### src/rtl/sar_adc_pkg.sv
// Shared types and widths for the successive-approximation ADC controller.
package sar_adc_pkg;

    localparam int unsigned CNT_W = 4;

    typedef enum logic [1:0] {
        IDLE  = 2'd0,
        TRIAL = 2'd1,
        DONE  = 2'd2
    } state_e;

endpackage

### src/rtl/bin2therm.sv
// Binary to thermometer expander: bit k of therm_o is set iff bin_i > k.
module bin2therm #(
    parameter int unsigned N = 4
) (
    input  logic [N-1:0]        bin_i,
    output logic [(1<<N)-2:0]   therm_o
);

    localparam int unsigned THERM_W = (1 << N) - 1;

    always_comb begin
        therm_o = '0;
        for (int unsigned k = 0; k < THERM_W; k++) begin
            therm_o[k] = (32'(bin_i) > k);
        end
    end

endmodule

### src/rtl/sar_adc_ctrl.sv
// SAR ADC controller: resolves an N-bit code MSB-first against a single
// comparator, waiting SETTLE cycles after each trial code change.
module sar_adc_ctrl
    import sar_adc_pkg::*;
#(
    parameter int unsigned N      = 4,
    parameter int unsigned SETTLE = 1
) (
    input  logic                clk,
    input  logic                rst,
    input  logic                start,
    input  logic                comp,
    output logic [N-1:0]        dac_code,
    output logic [(1<<N)-2:0]   dac_therm,
    output logic                busy,
    output logic                done,
    output logic [N-1:0]        result
);

    localparam int unsigned BIDX_W = (N > 1) ? $clog2(N) : 1;

    state_e              state_q, state_d;
    logic [N-1:0]        code_q, code_d;
    logic [BIDX_W-1:0]   bidx_q, bidx_d;
    logic [CNT_W-1:0]    cnt_q, cnt_d;
    logic [N-1:0]        result_q, result_d;
    logic                busy_q, busy_d;
    logic                done_q, done_d;

    always_ff @(posedge clk or posedge rst) begin
        if (rst) begin
            state_q  <= IDLE;
            code_q   <= '0;
            bidx_q   <= '0;
            cnt_q    <= '0;
            result_q <= '0;
            busy_q   <= 1'b0;
            done_q   <= 1'b0;
        end else begin
            state_q  <= state_d;
            code_q   <= code_d;
            bidx_q   <= bidx_d;
            cnt_q    <= cnt_d;
            result_q <= result_d;
            busy_q   <= busy_d;
            done_q   <= done_d;
        end
    end

    always_comb begin
        state_d  = state_q;
        code_d   = code_q;
        bidx_d   = bidx_q;
        cnt_d    = cnt_q;
        result_d = result_q;

        case (state_q)
            IDLE: begin
                code_d = '0;
                if (start) begin
                    code_d[N-1] = 1'b1;
                    bidx_d      = BIDX_W'(N - 1);
                    cnt_d       = CNT_W'(SETTLE);
                    state_d     = TRIAL;
                end
            end
            TRIAL: begin
                if (cnt_q != '0) begin
                    cnt_d = cnt_q - CNT_W'(1);
                end else begin
                    // comp high means the trial level overshoots Vin: drop the bit
                    if (comp) begin
                        code_d[bidx_q] = 1'b0;
                    end
                    if (bidx_q == '0) begin
                        result_d = code_d;
                        state_d  = DONE;
                    end else begin
                        code_d[bidx_q - BIDX_W'(1)] = 1'b1;
                        bidx_d = bidx_q - BIDX_W'(1);
                        cnt_d  = CNT_W'(SETTLE);
                    end
                end
            end
            DONE: begin
                code_d  = '0;
                state_d = IDLE;
            end
            default: begin
                code_d  = '0;
                state_d = IDLE;
            end
        endcase

        busy_d = (state_d != IDLE);
        done_d = (state_d == DONE);
    end

    assign dac_code = code_q;
    assign busy     = busy_q;
    assign done     = done_q;
    assign result   = result_q;

    bin2therm #(.N(N)) u_therm (
        .bin_i   (code_q),
        .therm_o (dac_therm)
    );

endmodule

### config.mk
export PLATFORM = asap7
export DESIGN_NAME = sar_adc_ctrl
export DESIGN_NICKNAME = d
export VERILOG_FILES = /design/src/rtl/sar_adc_pkg.sv /design/src/rtl/bin2therm.sv /design/src/rtl/sar_adc_ctrl.sv
export SDC_FILE = /design/constraint.sdc
export NUM_CORES = 1
export LEC_CHECK = 0
export BUFFER_PORTS_ARGS = -buffer_cell BUFx2_ASAP7_75t_R
export CORE_MARGIN = 2
export CORE_UTILIZATION = 45
export CORNER = WC
export DETAILED_ROUTE_END_ITERATION = 7
export PLACE_DENSITY = 0.79
export SLEW_MARGIN = 15
export SYNTH_ARGS = -nofsm -noshare
export SYNTH_HDL_FRONTEND = slang
export SYNTH_SLANG_ARGS = --single-unit
### constraint.sdc
# times in ps, capacitances in fF
create_clock -name clk -period 415 [get_ports clk]
set_input_delay 83 -clock clk [delete_from_list [all_inputs] [get_ports clk]]
set_output_delay 83 -clock clk [all_outputs]
set_load 2 [all_outputs]
# After elaboration in Yosys (flattened, before gate mapping)
# Index checks and enable logic that the tools add are counted.
# Widths: inputs -> output; s select.
dict set report totals {
  word_cells 71
  ff_bits 18
  out_inout_bits 25
}
dict set report op_classes {
  order_cmp 19
  n_addsub 2
  bitwise 4
  reduce_logical 10
  n_eq_ne 6
  n_mux 23
}
# op n
set ops {}
lappend ops {{$mux 4} 8}
lappend ops {{$gt 4x4->1 const B} 7}
lappend ops {{$gt 4x3->1 const B} 4}
lappend ops {{$pmux 4 s2} 2}
lappend ops {{$mux 2} 6}
lappend ops {{$gt 4x1->1 const B} 2}
lappend ops {{$gt 4x2->1 const B} 2}
lappend ops {{$pmux 2 s2} 2}
lappend ops {{$lt 2x3->1 const B} 2}
lappend ops {{$ne 2x2->1 const B} 3}
lappend ops {{$reduce_and 3->1} 2}
lappend ops {{$and 4x4->4} 1}
lappend ops {{$demux 1 s2} 2}
lappend ops {{$ge 2x1->1 const B} 2}
lappend ops {{$logic_not 2->1} 2}
lappend ops {{$not 4->4} 1}
lappend ops {{$or 4x4->4} 1}
lappend ops {{$reduce_and 4->1} 1}
lappend ops {{$reduce_bool 2->1} 2}
lappend ops {{$reduce_bool 4->1} 1}
lappend ops {{$sub 4x1->4 const B} 1}
lappend ops {{$mux 1} 3}
lappend ops {{$ne 3x3->1 const B} 1}
lappend ops {{$eq 2x1->1 const B} 1}
lappend ops {{other kinds (4)} 5}

# Longest topological paths before layout
dict set report depth {
  ltp_word 13
  ltp_mapped 6
  mapped_depth_nobuf 4
}

# By module
# Synthesis repeated with hierarchy kept, for this count alone.
dict set report hier_totals {
  hier_cells 107
  area_unflattened_um2 15.105
}
# module n_inst cells_per_inst area_per_inst_um2 seq_area_each_um2
set modules_own_cells {}
lappend modules_own_cells {sar_adc_ctrl 1 84 12.655 6.444}
lappend modules_own_cells {bin2therm 1 23 2.449 0.000}

# Worst setup path after synthesis
# Ideal clock, no wire load.
dict set report synth_path {
  kind {reg-to-reg}
  startpoint {register cnt_q[0]}
  endpoint {register result_q[0], in the netlist result[0]}
  arrival_time_ps 319.9
  required_time_ps 380.9
  path_stages_with_launch 5
  synth_period_minus_slack_ps 354.0
  setup_slack_ps 61.0
  path_buffers 1
  setup_ps 34.1
  cell_sequence {DFFASRHQNx1 > AND4x2 > AND5x2 > BUFx12f > OA21x2}
}
dict set report synth_between {
  elab_chain_len 3
}
# element line_no
set synth_rtl {}
lappend synth_rtl {{start, declared} sar_adc_ctrl.sv:25} ;# logic [CNT_W-1:0] cnt_q, cnt_d;
lappend synth_rtl {{start signal, assigned} sar_adc_ctrl.sv:43} ;# cnt_q <= cnt_d;
lappend synth_rtl {{$reduce_bool 4->1} sar_adc_ctrl.sv:68} ;# if (cnt_q != '0) begin
lappend synth_rtl {{$not 1->1 (no source line)} n/a}
lappend synth_rtl {{$reduce_and 3->1 (no source line)} n/a}
lappend synth_rtl {{end signal, assigned} sar_adc_ctrl.sv:44} ;# result_q <= result_d;
lappend synth_rtl {{end, declared} sar_adc_ctrl.sv:26} ;# logic [N-1:0] result_q, result_d;
# Every way passes these cells.
# A chain may end at the register's enable or synchronous reset.

# Worst setup path after layout
dict set report layout_path {
  startpoint {register code_q[1], in the netlist dac_code[1]}
  endpoint {output port dac_therm[14]}
}
dict set report layout_between {
  elab_chain_len 1
}
# element line_no
set layout_rtl {}
lappend layout_rtl {{start, declared} sar_adc_ctrl.sv:23} ;# logic [N-1:0] code_q, code_d;
lappend layout_rtl {{start signal, assigned} sar_adc_ctrl.sv:41} ;# code_q <= code_d;
lappend layout_rtl {{$gt 4x4->1} bin2therm.sv:14} ;# therm_o[k] = (32'(bin_i) > k);
lappend layout_rtl {{end, declared} sar_adc_ctrl.sv:14} ;# output logic [(1<<N)-2:0] dac_therm,
# Every way passes these cells.

==> flow_summary.toml <==
[synth]
netlist_instances = 108
synth_area_um2 = 14.55
syn_area_per_cell_um2 = 0.1347
yosysTopAreaCellShare_pct = 44.29
ys_top_cells_by_area = "DFFASRHQNx1, INVx1, OA21x2"
yosys.area.top_type = "DFFASRHQNx1"
synth_warnings = 1
yosysUniqueCellTypes = 26
ys_seq_area_share_pct = 44.29
synth-seq-cells = 17

[sta]
slew-limit-headroom_pct = 30.49
timing.final.hold_violations = 0
rsz0062_at_grt = "yes"
timing.final.crit_period_ps = 410.1
fmax_mhz = 2438
worstMarginPinSlew_ps = 222.4
setup_viol = 0
setup_slack_ps = 4.910
fin_setup_tns_ps = 0
finalCritPeriodShare_pct = 98.82
finalClockSkew_ps = 5.681
slew_viol_final = 0

[setup_path]
crit_type = "flop to primary output"
crit_arrival_ps = 327
crit_buf_inv = 2
path_cells = "OR2x2, OR3x1, INVx1, BUFx3"
startpoint_type = "flop"
crit_cells = 4
critPathTopFamily = "flip-flops"
r2r-start = "cnt_q[3]"
crit_slowest_cell = "DFFASRHQNx1"
reg2regPathDepth = 3
critPathMaxFanout = 4
endpoint = "dac_therm[14]"
endpoint_kind = "primary output"
cp.required_ps = 332
max_stage_delay_ps = 119
crit_start = "dac_code[1]"
rr_endpoint = "result[1]"
r2r_setup_slack_ps = 54

[floorplanning]
ios = 29
dieArea_um2 = 93.82
core_um2 = 30.33
die_h_um = 9.686
die_x_um = 9.686
start_util_pct = 47.98
num_rows = 20

[finish]
multi_input_area_um2 = 6.167
nets = 167
drive_gt1_share_pct = 43.21
final_cell_mix = "BUFx2, INVx1, DFFASRHQNx1, TIEHIx1"
syn_to_final_growth_pct = 31.86
fill_cells = 148
final_common_cell = "BUFx2"
fin_util_pct = 63.27
n_antenna_cell = 0
regArea_um2 = 6.444
fin_area_um2 = 19.19

[clocking]
cts_sinks = 17
cts_tree = "done"
clockRootBuffer = "BUFx2"
cts_buffers = 3
clock_latency_ps = 65
hold_buffers = 0
clkTransAtPathRegs_ps = 45
h-tree-depth = 1
clockBufferDepth = 2

[routing]
top_layer_used = "M5"
wl_per_cell_um = 1.579
wl_m2_um = 111
dr_wl_m4_um = 27
via_count = 1149
drt-pass1-iter-count = 3
m3_length_um = 159
wirelength_um = 319
drt_iter0_markers = 30
drc = 0
antenna_left = 0
viasPerCell = 5.688

[placement]
place_ws_ps = 55.02
place.detailed.hpwl_um = 243.7
globalplace.congestion = 0.4818
place_area_um2 = 17.92
portBuffers = 28

[global_route]
grt_max_degree = 18
grt_pass1_wl_um = 494
grt_pass1_vias = 997
gr-total-overflow = 0
grt_usage_pct = 4.135

[power]
peakVddDrop_mv = 8.913
finalPower_uw = 253.1
p_per_area_nw_per_um2 = 13190
leakage_uw = 0.1944

[job]
max-cap-violations = 0

[run_status]
status = "completed"

[worst_hold_path]
hold_path_class = "input port to flop"
-- Yosys cell counts --
master and count:
AO32x1 3, AND4x2 1, TIEHIx1 1, NAND2x2 1
INVx3 1, NAND2x1 6, BUFx2 6, AND5x2 1
BUFx3 1, NAND3x1 1, NOR3x1 1, AND3x1 6
DFFASRHQNx1 17, AO21x1 7, NOR2x1 2, BUFx5 1
BUFx12f 1, AOI21x1 3, OA21x2 9, INVx1 21
OR3x1 6, AND2x2 4, OAI22x1 2, OAI21x1 2
OA211x2 3, OR2x2 1
-- how the worst min path moves through the flow --
stage                        start        end  slack [ps]  cells past startpoint
after floorplan           cnt_q[3]   cnt_q[2]          85                      1
after global placement    cnt_q[3]   cnt_q[2]          88                      1
after detailed placement  cnt_q[3]   cnt_q[2]          89                      1
after CTS                     comp  result[0]          50                      3
after global routing          comp  result[0]          51                      3
final                         comp  result[0]          55                      3
-- routing by layer --
layer  vias to the layer above  GRT usage [%]
M1                         441              -
M7                           -              0
M3                          64          8.437
M6                           0              0
M4                          22          1.643
M2                         622          8.865
M5                           0          1.080
-- where the power goes --
group	internal, uW	total (uW)	switching [uW]
logic	80.7	163	82.6
registers	58.3	70.7	12.3
clock network	7.63	18.9	11.3
-- layout make-up --
type	instances	share of cell area, %
inverters	22	5.395
tie cells	17	3.875
well taps	40	6.079
repair buffers	43	17.40
flip-flops and latches	17	33.59
multi-input cells	59	32.14
clock buffers	4	1.520
-- flip-flops by register name, summed over array words and instances (netlist names) --
signal	count
busy	1
dac_code	4
done	1
state_q	1
cnt_q	4
result	4
bidx_q	2
-- kinds of logic after synthesis --
logic type / count (synthesis) / share of synthesized area, %
buffers and inverters: 31 / 13.03
other: 1 / 0.3006
and+or+nand+nor: 30 / 21.04
DFF: 17 / 44.29
AOI/OAI and AO/OA: 29 / 21.34
-- what timing repair did --
action / in CTS / in global routing
gates resized for setup: 3 / 9
setup buffers: 6 / 4
endpoints found under the setup margin: 7 / 8
pin swaps: 0 / 1
-- per-stage QoR --
stage / std cells / hold slack (ps)
final: 202 / 54.57
after global routing: 202 / 50.93
after floorplan: 124 / 84.52
after detailed placement: 188 / 88.79
after CTS: 198 / 50.01
after global placement: 188 / 88.34
-- worst reg2reg max path, stage delays in order (launching register included) --
cell and delay, ps:
DFFASRHQNx1 108, AND4x2 87, AND5x2 93, OA21x2 48
No activity file was read; power rests on OpenSTA's default activity.
